[src/rtl/fetch_unit.sv]
// fetch_unit: multi-cycle instruction fetch with a PC register, one outstanding imem request,
// and a valid/ack handoff to decode; accepts taken-branch redirects in any state.
`default_nettype none

module fetch_unit #(
   parameter int              N        = 64,
   parameter logic [N-1:0]    RESET_PC = '0
) (
   input  logic          clk,
   input  logic          reset,
   output logic          imem_req,
   output logic [N-1:0]  imem_addr,
   input  logic          imem_rdy,
   input  logic [31:0]   imem_rdata,
   output logic          instr_valid,
   output logic [31:0]   instr,
   output logic [N-1:0]  instr_pc,
   input  logic          instr_ack,
   input  logic          br_valid,
   input  logic [N-1:0]  br_base,
   input  logic [N-1:0]  br_imm
);

   localparam logic [1:0] FETCH = 2'd0;
   localparam logic [1:0] HOLD  = 2'd1;
   localparam logic [1:0] DROP  = 2'd2;

   localparam logic [N-3:0] ONE_WORD = {{(N-3){1'b0}}, 1'b1};

   logic [1:0]   state;
   logic [N-1:0] pc;
   logic [N-1:0] redirect;
   logic [N-1:0] target;
   logic [N-1:0] pc_seq;

   // Arithmetic is done on word addresses so the low two bits stay zero by construction.
   assign target    = {br_base[N-1:2] + br_imm[N-3:0], 2'b00};
   assign pc_seq    = {instr_pc[N-1:2] + ONE_WORD, 2'b00};
   assign imem_addr = pc;

   always_ff @(posedge clk) begin
      if (reset) begin
         state       <= FETCH;
         pc          <= RESET_PC;
         redirect    <= '0;
         imem_req    <= 1'b0;
         instr_valid <= 1'b0;
         instr       <= '0;
         instr_pc    <= '0;
      end else begin
         case (state)
            FETCH: begin
               // The first cycle out of reset has no request issued yet, so a response is ignored.
               if (!imem_req) begin
                  imem_req <= 1'b1;
               end else if (imem_rdy && !br_valid) begin
                  instr       <= imem_rdata;
                  instr_pc    <= pc;
                  instr_valid <= 1'b1;
                  imem_req    <= 1'b0;
                  state       <= HOLD;
               end else if (imem_rdy) begin
                  pc <= target;
               end else if (br_valid) begin
                  redirect <= target;
                  state    <= DROP;
               end
            end
            DROP: begin
               if (br_valid) begin
                  redirect <= target;
               end
               if (imem_rdy) begin
                  pc    <= br_valid ? target : redirect;
                  state <= FETCH;
               end
            end
            HOLD: begin
               if (br_valid) begin
                  instr_valid <= 1'b0;
                  imem_req    <= 1'b1;
                  pc          <= target;
                  state       <= FETCH;
               end else if (instr_ack) begin
                  instr_valid <= 1'b0;
                  imem_req    <= 1'b1;
                  pc          <= pc_seq;
                  state       <= FETCH;
               end
            end
            default: begin
               instr_valid <= 1'b0;
               imem_req    <= 1'b0;
               state       <= FETCH;
            end
         endcase
      end
   end

endmodule

`default_nettype wire

[config.mk]
export PLATFORM = ihp-sg13g2
export DESIGN_NAME = fetch_unit
export DESIGN_NICKNAME = d
export VERILOG_FILES = /design/src/rtl/fetch_unit.sv
export SDC_FILE = /design/constraint.sdc
export NUM_CORES = 1
export LEC_CHECK = 0
export BUFFER_PORTS_ARGS = -buffer_cell sg13g2_buf_2
export CAP_MARGIN = 5
export CORE_MARGIN = 25
export CORE_UTILIZATION = 45
export DETAILED_ROUTE_END_ITERATION = 16
export GPL_TIMING_DRIVEN = 0
export HOLD_SLACK_MARGIN = 0.03
export PLACE_DENSITY = 0.63
export RECOVER_POWER = 25
export SETUP_SLACK_MARGIN = 0.3
export SYNTH_ARGS = -nofsm -noshare
export SYNTH_HDL_FRONTEND = slang
export SYNTH_SLANG_ARGS = --single-unit
[constraint.sdc]
create_clock -name clk -period 5.89 [get_ports clk]
set_clock_uncertainty 0.2 [all_clocks]
set_input_delay 0.2945 -clock clk [delete_from_list [all_inputs] [get_ports clk]]
set_output_delay 0.2945 -clock clk [all_outputs]
set_load 0.02 [all_outputs]
# [Word level (Yosys, flattened, before mapping)]
# Cells that the tools add are included.
[classes] n_mux=30 addsub=2 n_bitwise=1 n_reduce_logical=11 n_eq_ne=11
[ops] operator="64-bit two-way mux" n=10
[ops] operator="64-bit one-hot mux with 3 select lines" n=1
[ops] operator="64-bit one-hot mux with 2 select lines" n=1
[ops] operator="62-bit by 1-bit adder with 62-bit output, second input constant" n=1
[ops] operator="62-bit adder" n=1
[ops] operator="2-bit two-way mux" n=7
[ops] operator="2-bit inequality test, second input constant" n=6
[ops] operator="3-bit inequality test, second input constant" n=3
[ops] operator="1-bit two-way mux" n=8
[ops] operator="4-bit AND reduction" n=2
[ops] operator="1-bit one-hot mux with 3 select lines" n=2
[ops] operator="2-bit one-hot mux with 3 select lines" n=1
[ops] operator="6-bit AND reduction" n=1
[ops] operator="5-bit AND reduction" n=1
[ops] operator="3-bit AND reduction" n=1
[ops] operator="3-bit nonzero test" n=1
[ops] operator="2-bit by 1-bit == test with 1-bit output, second input constant" n=1
[ops] operator="2-bit == test, second input constant" n=1
[ops] operator="2-bit zero test" n=1
[ops] operator="2-bit AND reduction" n=1
[ops] operator="2-bit nonzero test" n=1
[ops] operator="1-bit logical AND" n=1
[ops] operator="1-bit zero test" n=1
[ops] operator="1-bit inverter" n=1
[word_totals] ff_bits=228 out_inout_bits=162 inputBits=165 elab_cells=62

# [Depth between registers and ports, before layout]
# Gate-level depths: netlist of the first run.
[logic_depth] word_depth=6 depth_mapped=23 depth_no_buf=18

# [Worst setup path after synthesis of the first run]
# OpenSTA, ideal clock, no wires.
[synth_path] kind="reg2reg" start="reg instr_pc[2]" end="reg pc[63], in the netlist imem_addr[63]" path_stages_with_launch=22 setup_slack_ps=2860 t_arrival_ps=2697 n_path_buf=3 required_ps=5557 path_cell_list="dfrbpq_1 -> buf_16 -> nand3_1 -> nor2_2 -> nand3_1 -> nor4_2 -> and4_2 -> nand4_1 -> nor2_2 -> nand2_2 -> nor2_2 -> nand3_1 -> buf_4 -> nor3_2 -> nand3_1 -> nor2_2 -> and2_2 -> buf_8 -> nand4_1 -> xnor2_1 -> a221oi_1 -> a221oi_1"
[synth_via] elab_chain_len=4
[synth_lines] element="start, declared" line_no="17" source="output logic [N-1:0] instr_pc,"
[synth_lines] element="start signal, assigned" line_no="58" source="instr_pc <= pc;"
[synth_lines] element="62-bit by 1-bit adder with 62-bit output" line_no="38" source="assign pc_seq = {instr_pc[N-1:2] + ONE_WORD, 2'b00};"
[synth_lines] element="64-bit two-way mux" line_no="84" source="end else if (instr_ack) begin"
[synth_lines] element="64-bit two-way mux" line_no="79" source="if (br_valid) begin"
[synth_lines] element="64-bit one-hot mux with 3 select lines" line_no="51" source="case (state)"
[synth_lines] element="end signal, assigned" line_no="63" source="pc <= target;"
[synth_lines] element="end signal, assigned" line_no="82" source="pc <= target;"
[synth_lines] element="end signal, assigned" line_no="87" source="pc <= pc_seq;"
[synth_lines] element="end, declared" line_no="31" source="logic [N-1:0] pc;"
# No other way between the ends. The select of a mux whose other input is x is not followed.
# A chain may end at the register's enable or synchronous reset.

# [Final worst setup path of the first run]
# Same ends and word-level chain as after synthesis.

==> results of run 1 <==
-- synth_stat cells (all sizes together), types with 2 or more instances --
library cell  instances
nand2               361
buf                 260
a21oi               244
dfrbpq              228
nor2                205
o21ai               136
xnor2               116
a221oi               90
inv                  90
xor2                 68
nor3                 62
nand3                43
and2                 35
a21o                 30
a22oi                26
nand2b               22
or2                  22
nand4                19
nor2b                19
and3                 15
and4                  8
nor4                  8
nand3b                3
or3                   3
dlygate4sd2           2
-- metrics by stage --
stage	setup slack [ns]	instance area [um^2]	hold slack [ns]	instances	utilization, %
finish	2.108	35210	0.07497	2742	56.00
global route	1.868	35210	0.04378	2742	56.00
CTS	2.111	35380	0.05243	2742	56.28
detailed placement	2.111	33170	0.06989	2667	52.76
global placement	2.161	32480	0.06495	2572	51.67
floorplan	2.860	30420	0.05453	2345	-
-- area by class of cell --
type                       instances  area [um^2]
buffer                           262         2302
inverter                          90        489.9
clock buffer                      41         1664
timing repair buffer             355         3112
clock inverter                     1        10.89
sequential                       228        11170
fill                            3679        27660
tie                              228         1655
multi-input combinational       1537        14810
-- worst max path at each step --
stage          slack, ns                    endpoint                      from  depth (start not counted)
6_report            2.11  imem_addr[63]$_SDFFE_PP0P_  instr_pc[2]$_SDFFE_PP0P_                         21
2_1_floorplan       2.86  imem_addr[63]$_SDFFE_PP0P_  instr_pc[2]$_SDFFE_PP0P_                         21
5_1_grt             1.87  imem_addr[63]$_SDFFE_PP0P_  instr_pc[2]$_SDFFE_PP0P_                         21
3_3_place_gp        2.16  imem_addr[61]$_SDFFE_PP0P_                br_base[2]                         21
3_5_place_dp        2.11  imem_addr[63]$_SDFFE_PP0P_  instr_pc[2]$_SDFFE_PP0P_                         21
4_1_cts             2.11  imem_addr[63]$_SDFFE_PP0P_  instr_pc[2]$_SDFFE_PP0P_                         21
-- power by group --
group / total [mW] / switching, mW / internal, mW
Clock: 1.40 / 0.494 / 0.902
Combinational: 0.656 / 0.425 / 0.231
Sequential: 2.23 / 0.0350 / 2.20
-- cell families (layout without fill, tap and decap cells) --
family | after synthesis | count (layout)
compound gates | 526 | 526
xor+xnor | 184 | 184
buf+inv | 352 | 749
flops | 228 | 228
mux | 1 | 1
other cells | 1 | 228
simple gates | 826 | 826
-- flip-flops by register name, summed over array words and instances, names as in the netlist --
register     count
imem_addr       64
imem_req         1
instr           32
instr_pc        64
instr_valid      1
redirect        64
state            2
-- cells in the final DEF, fill, tap and decap left out, drive strengths merged, types with 22 or more instances in the layout --
cell,instances
a221oi,90
a21o,30
dlygate4sd3,33
dfrbpq,228
nand2b,22
nor2,205
inv,91
nand3,43
and2,35
xnor2,116
or2,22
buf,623
a21oi,244
xor2,68
o21ai,136
a22oi,26
nand2,361
nor3,62
tiehi,228
-- per-layer routing --
layer   GRT usage, %  part of all wire (%)  vias to the layer above
Metal2         28.73                    50                     7620
Metal4        0.4228                   4.8                       11
Metal5       0.01109                  0.14                        -
Metal3         19.49                    46                      549
Metal1             -                     -                     8249
-- worst max-delay path, stage by stage (launching register included) --
cell	delay, ns
dfrbpq_1	0.22
buf_16	0.10
nand3_1	0.12
nor2_2	0.13
nand3_1	0.20
nor4_2	0.25
and4_2	0.26
nand4_1	0.31
nor2_2	0.16
nand2_2	0.11
nor2_2	0.09
nand3_1	0.11
buf_4	0.11
nor3_2	0.18
nand3_1	0.18
nor2_2	0.11
and2_2	0.13
buf_8	0.07
nand4_1	0.22
xnor2_1	0.15
a221oi_1	0.14
a221oi_1	0.10
==> qor.txt, run 1 <==
# diodes: 0
Critical path type: flop to flop
Worst min-delay path endpoint: state[0]$_SDFFE_PP0P_
Avg WL per Cell: 31.63 um
TritonCTS clock tree: built
Post-synthesis register bit count: 228
Worst Path Max Fanout: 5
CTS sink count: 228
Inserted Clock Buffers: 38
Max-cap viol count: 0
R2R Setup Slk: 2.11 ns
Multiplexer share of the synthesized area: 0.06306%
Lkg Pwr: 1880 nW
Port Buffer Count: 227
Pre-antenna DRT Iters: 7
CTS Hold Bufs: 33
Largest net degree at the start of global routing: 9
RSZ-0062 raised after global routing: no
Metal3 WL: 39,520 um
Mean post-synth cell area: 13.59 um^2
Clock period minus worst slack: 3.782 ns
Fraction of the mapped netlist area in simple logic gates: 23.28%
Worst r2r src: instr_pc[2]$_SDFFE_PP0P_
Cell Area, Synth: 28,770 um^2
Ys flop type: dfrbpq_1
Peak VDD IR: 2.210 mV
# Post-CTS Setup Buffers: 0
Clock Tree Buf Depth: 3
Die X: 302.9 um
Drt via density: 5.992
Detailed Route WL: 86,740 um
Slew HR: 85.39%
Share of cells above drive strength 1: 8.461%
Fin crit share: 64.22%
Design Power: 4.286 mW
Vias in the first global route: 16,150
Final #Nets: 2,905
CP arrival: 3.74 ns
RePlAce Congestion: 0.5552
Worst Hold Class: primary input to flop
Reg clk slew, reported paths: 0.03 ns
Post-DP HPWL: 71,880 um
Number of placed I/O pins: 327
Hold depth: 4
Routed via count: 16,429
Final Hold Viols: 0
Tightest Pin Transition: 0.3664 ns
Post-synthesis sequential area ratio: 38.82%
Synthesis warning total: 1
Largest family of logic cells by synthesized area: simple AND/OR/NAND/NOR gates
GR Overflow Total: 0
Setup Viol. Count Final: 0
Largest area contributor in the netlist: dfrbpq_1
Area growth syn-to-layout: 22.36%
Tapcell Cnt: 0
First-pass GRT wire length: 124,600 um
Post-synth top area share: 38.82%
CP Capture Type: flop
Core area: 62,870 um^2
Skew-Pair Late Insertion Delay: 0.30 ns
Initial antenna violation count: 0
CTS Root Cell: buf_8
Post-synthesis cell count: 2,118
Drt initial violations: 1,009
CP required: 5.85 ns
Critical Path Start Type: flop
Worst R2R End: imem_addr[63]$_SDFFE_PP0P_
Fmax: 0.2644 GHz
Std-Cell Rows: 66
Global Route Usage Sum: 11.93%
Max Slew Vio Count: 0
Pwr dens: 121.7 nW/um^2
HP Start: instr_ack
CTS H-Tree Depth: 3
Area contributors post-synth: dfrbpq_1, nand2_1, a21oi_1
Setup tns final: 0 ns
Max-fanout violation count: 0
R2R depth: 21
Starting Density: 45.77%
DR DRC count: 0
Status: finished clean
Wire length on Metal2: 42,940 um
Post-route antenna net violation count: 0
Netlist cell types: 39
Die ar.: 91,730 um^2
CTS resizes: 0
Complex-gate fraction of the synthesized area: 18.83%
Die Y: 302.9 um
Metal4 wire len: 4156 um
Xor/xnor share of the synthesized area: 9.282%
(Power assumes the default switching activity.)
==> inputs of run 2 (changes only) <==
PLACE_DENSITY = 0.66   (was 0.63)
clock period = 3.43 ns   (was 5.89 ns; I/O delays follow)
==> run 2 against run 1 <==
Net effect: total power grew 72%; sequential power increased by 72%; die area unchanged; wire length up 2.0%; sequential share of layout area decreased by 0.67 points; critical path depth increased by 17; sequential cell count is the same; largest power group unchanged.
==> qor.txt, run 2 (synthesis results as in run 1) <==
Status: finished clean
Final worst slack: 0.09367 ns
Largest net degree at the start of global routing: 9
Core area: 62,870 um^2
Initial antenna violation count: 0
Skew-Pair Late Insertion Delay: 0.29 ns
Pwr dens: 205.2 nW/um^2
CTS H-Tree Depth: 3
Clock Power Share: 32.4%
Int Pwr: 5.736 mW
RSZ-0062 raised after global routing: yes
Final Hold Viols: 0
CP required: 3.40 ns
Fmax: 0.2997 GHz
Avg WL per Cell: 31.42 um
Detailed Route WL: 88,450 um
Commonest cells after routing, fill and taps aside: buf_1, nand2_1, a21oi_1
TritonCTS clock tree: built
Inserted Clock Buffers: 38
Critical path type: flop to flop
Lkg Pwr: 1854 nW
Max Slew Vio Count: 0
Setup Viol. Count Final: 0
Tightest Pin Transition: 0.3482 ns
Drt via density: 6.023
Routed via count: 16,956
R2R depth: 38
Hold depth: 5
Post-route antenna net violation count: 0
Starting Density: 45.77%
Max-fanout violation count: 0
Area growth syn-to-layout: 25.00%
Combinational power share: 15.6%
Slew HR: 86.11%
Share of cells above drive strength 1: 9.485%
Max-cap viol count: 0
GR Overflow Total: 0
DR DRC count: 0
RePlAce Congestion: 0.5647
Final #Nets: 2,978
Vias in the first global route: 16,592
Port Buffer Count: 227
Number of placed I/O pins: 327
Switching fraction of total power: 22.26%
Final std cells w/o fill: 2,815
CP Capture Type: flop
Die Y: 302.9 um
Reg clk slew, reported paths: 0.03 ns
Pre-antenna DRT Iters: 5
Pre-CTS setup slack: -0.3350 ns
# placed instances: 2,667
Worst Hold Class: primary input to flop
Die X: 302.9 um
Critical Path Start Type: flop
NetSw: 1.643 mW
Design Power: 7.381 mW
Clock Tree Buf Depth: 3
Clock period minus worst slack: 3.336 ns
Drt initial violations: 1,169
Cell repeated most along the worst path: buf_1
CTS sink count: 228
Crit-path slowest cell: dfrbpq_2
CP arrival: 3.30 ns
Std-Cell Rows: 66
# diodes: 0
Worst path max stage delay: 0.20 ns
Die ar.: 91,730 um^2
Tapcell Cnt: 0
First-pass GRT wire length: 127,800 um
Post-DP HPWL: 72,310 um
Fin crit share: 97.27%
Commonest non-fill, non-tap cell in the layout: buf_1
Global Route Usage Sum: 12.17%
Worst Path Max Fanout: 2
Setup tns final: 0 ns
Peak VDD IR: 8.899 mV
CTS Root Cell: buf_8
Register share of total power: 52.0%
==> run 2: changes by cell type in the layout (fill, tap and decap cells not counted), moves of 8 or more <==
cell     before  now
buf_1       406  461
buf_2       153  162
a21oi_1     244  236
a21oi_2       0    8
==> run 2: per-layer routing <==
| metal | up-vias | wire length (um) | track usage (%) |
|---|---|---|---|
| Metal2 | 7831 | 43090 | 29.30 |
| Metal1 | 8403 | - | - |
| Metal4 | 12 | 5140 | 0.5285 |
| Metal3 | 710 | 40070 | 19.82 |
| Metal5 | - | 148 | 0 |
==> run 2: timing repair <==
| item | CTS | global route |
|---|---|---|
| setup buffers | 58 | 12 |
| pin swaps | 22 | 34 |
| hold endpoints to repair | 41 | 0 |
| gates resized for setup | 3 | 27 |
| hold buffers | 36 | 0 |
| setup endpoints to repair | 29 | 34 |
==> run 2: path summary, 6_finish.rpt <==
kind,to,slack (ns),startpoint
hold / removal,redirect[2]$_SDFFE_PP0P_,0.05,br_base[2]
setup reg to reg,imem_addr[16]$_SDFFE_PP0P_,0.09,instr_pc[2]$_SDFFE_PP0P_
hold reg to reg,redirect[1]$_SDFFE_PP0P_,0.07,redirect[1]$_SDFFE_PP0P_
setup / recovery,imem_addr[16]$_SDFFE_PP0P_,0.09,instr_pc[2]$_SDFFE_PP0P_
==> run 2: cell type report <==
class / count / area (um^2)
tie cells: 228 / 1655
repair buffers: 428 / 3734
clock buffers: 41 / 1664
fillers: 3588 / 26900
multi-input cells: 1537 / 14900
flip-flops and latches: 228 / 11170
plain buffers: 262 / 2346
inverters: 90 / 489.9
clock inverters: 1 / 10.89
==> run 2: worst max-delay path: cells and delay by family, from the launching register on <==
family / cells / cell delay [ns]
AND/OR/NAND/NOR: 6 / 0.58
AO/OA/AOI/OAI: 4 / 0.35
XOR/XNOR: 1 / 0.07
buffers and inverters: 27 / 1.78
flip-flops: 1 / 0.20
==> run 2: metrics by stage <==
step | hold slack (ns) | area [um^2] | util, %
final | 0.04560 | 35970 | 57.21
after global routing | 0.04942 | 35970 | 57.21
after CTS | 0.04572 | 35900 | 57.10
after detailed placement | 0.06635 | 33170 | 52.76
after global placement | 0.06523 | 32480 | 51.67
after floorplan | 0.05453 | 30420 | -
==> run 2: power by group through the flow <==
stage | sequential (mW) | combinational, mW | clock [mW]
after floorplan | 3.89 | 0.649 | 0
after global placement | 3.86 | 1.04 | 0
after detailed placement | 3.87 | 1.10 | 0
after CTS | 3.84 | 1.13 | 2.39
after global routing | 3.85 | 1.27 | 2.48
final | 3.84 | 1.15 | 2.39
==> inputs of run 3 (changes only) <==
CORE_UTILIZATION = 31   (was 45)
PLACE_DENSITY = 0.47   (was 0.66)
REMOVE_ABC_BUFFERS = 1   (was default)
==> run 3 against run 2 <==
Net effect: sequential cell count unchanged; non-clock buffer count down 88; first-iteration DRC count down 33%; die area up 37%; register-to-register slack better by 0.17 ns; sequential power about the same; critical path depth down 13; count of clock-buffer cells in the layout unchanged; global-route usage down 3.1 points; worst setup slack better by 0.17 ns; wire length up 2.1%; largest power group unchanged.
==> qor.txt, run 3 (synthesis results as in run 1) <==
Status: finished clean
Metal4 track demand over resource: 0.04668%
Crit-path slowest cell: and4_2
Global Route Usage Sum: 9.110%
Reg clk slew, reported paths: 0.03 ns
GR Overflow Total: 0
Lkg Pwr: 3667 nW
CP top delay family: simple AND/OR/NAND/NOR gates
Pwr dens: 214.6 nW/um^2
Std-Cell Rows: 80
Final std cells w/o fill: 2,727
First-pass GRT wire length: 129,100 um
Setup Viol. Count Final: 0
Area growth syn-to-layout: 22.74%
Detailed Route WL: 90,320 um
Skew-Pair Late Insertion Delay: 0.27 ns
Routing usage on Metal2: 18.78%
Clock Tree Buf Depth: 3
Largest net degree at the start of global routing: 9
Commonest non-fill, non-tap cell in the layout: nand2_1
Commonest cells after routing, fill and taps aside: nand2_1, buf_1, a21oi_1
Port Buffer Count: 322
Worst Path Max Fanout: 2
Cell repeated most along the worst path: buf_1
DR DRC count: 0
Core area: 91,880 um^2
Slew HR: 79.37%
Worst path max stage delay: 0.20 ns
CP arrival: 3.09 ns
FF+latch area: 11,170 um^2
Fin crit share: 92.31%
Inserted Clock Buffers: 38
RSZ-0062 raised after global routing: yes
Avg WL per Cell: 33.12 um
Tapcell Cnt: 0
Initial antenna violation count: 0
TritonCTS clock tree: built
Share of cells above drive strength 1: 11.59%
CP Capture Type: flop
Fillers: 6,071
Vias in the first global route: 16,163
Clock period minus worst slack: 3.166 ns
CTS Root Cell: buf_16
Setup tns final: 0 ns
Die ar.: 125,800 um^2
Bufs and invs on worst path: 10
RePlAce Congestion: 0.5924
CP required: 3.36 ns
Final #Nets: 2,890
Hold slack: 0.06005 ns
Critical Path Start Type: flop
Peak VDD IR: 8.529 mV
CTS sink count: 228
Die Y: 354.7 um
Worst Hold Class: primary input to flop
Critical path type: flop to flop
# placed instances: 2,559
Die X: 354.7 um
CTS H-Tree Depth: 3
Routed via count: 15,657
Area occupied by multi-input gates: 14,840 um^2
Most Crowded Layer GR: Metal2
Drt via density: 5.741
Tightest Pin Transition: 0.5172 ns
# diodes: 0
Max Slew Vio Count: 0
Drt initial violations: 787
Max-fanout violation count: 0
Starting Density: 31.32%
Post-route antenna net violation count: 0
Final Hold Viols: 0
Metal3 usage: 17.62%
Final Core Density: 38.44%
Number of placed I/O pins: 327
Pre-antenna DRT Iters: 4
Post-DP HPWL: 72,100 um
Fmax: 0.3158 GHz
Max-cap viol count: 0
[run 3: cell count changes in the layout (fill, tap and decap cells not counted), moves of 11 or more]
cell / delta
buf_1: -150
buf_2: +75
buf_8: -16
dlygate4sd3_1: +12
buf_4: -11
[run 3: metal layers]
metal	part of all wire, %	up-vias	wire length, um
Metal5	0	-	0
Metal4	1.2	0	1125
Metal3	53	193	48170
Metal2	45	7241	41030
Metal1	-	8223	-
[run 3: repair_timing]
item,4_1_cts,5_1_grt
endpoints found under the hold margin,49,0
endpoints found under the setup margin,36,34
resized for setup,12,14
hold buffers,48,0
setup buffers,39,39
pin swaps,20,29
[run 3: area by class of cell]
| class | count | area share, % |
|---|---|---|
| Multi-Input combinational cell | 1537 | 42.02 |
| Sequential cell | 228 | 31.64 |
| Timing Repair Buffer | 602 | 14.97 |
| Clock buffer | 41 | 5.266 |
| Tie cell | 228 | 4.685 |
| Inverter | 90 | 1.387 |
| Clock inverter | 1 | 0.03082 |
[run 3: metrics by stage]
stage                     instance area [um^2]  setup slack [ns]  power [mW]
after floorplan                          28120            0.2361       4.445
after global placement                   31040            -2.635       4.907
after detailed placement                 32160           -0.5600       4.910
after CTS                                35160            0.2989       7.623
after global routing                     35320           0.02826       7.849
final                                    35320            0.2639       7.578
[run 3: tightest hold or removal path, stage by stage]
cell	delay, ns
buf_2	0.08
xor2_1	0.07
xnor2_1	0.08
nand2_1	0.04
a21oi_1	0.05
[run 3: path summary, 6_finish.rpt]
kind / startpoint / to / slack (ns) / cells after the start
setup / recovery: instr_pc[4]$_SDFFE_PP0P_ / imem_addr[57]$_SDFFE_PP0P_ / 0.26 / 25
hold reg to reg: redirect[0]$_SDFFE_PP0P_ / redirect[0]$_SDFFE_PP0P_ / 0.07 / 1
setup reg to reg: instr_pc[4]$_SDFFE_PP0P_ / imem_addr[57]$_SDFFE_PP0P_ / 0.26 / 25
hold / removal: br_imm[50] / redirect[52]$_SDFFE_PP0P_ / 0.06 / 5
[run 3: where the power goes]
| group | switching, mW | internal, mW |
|---|---|---|
| clock | 0.925 | 1.74 |
| sequential | 0.0625 | 3.77 |
| combinational | 0.678 | 0.393 |
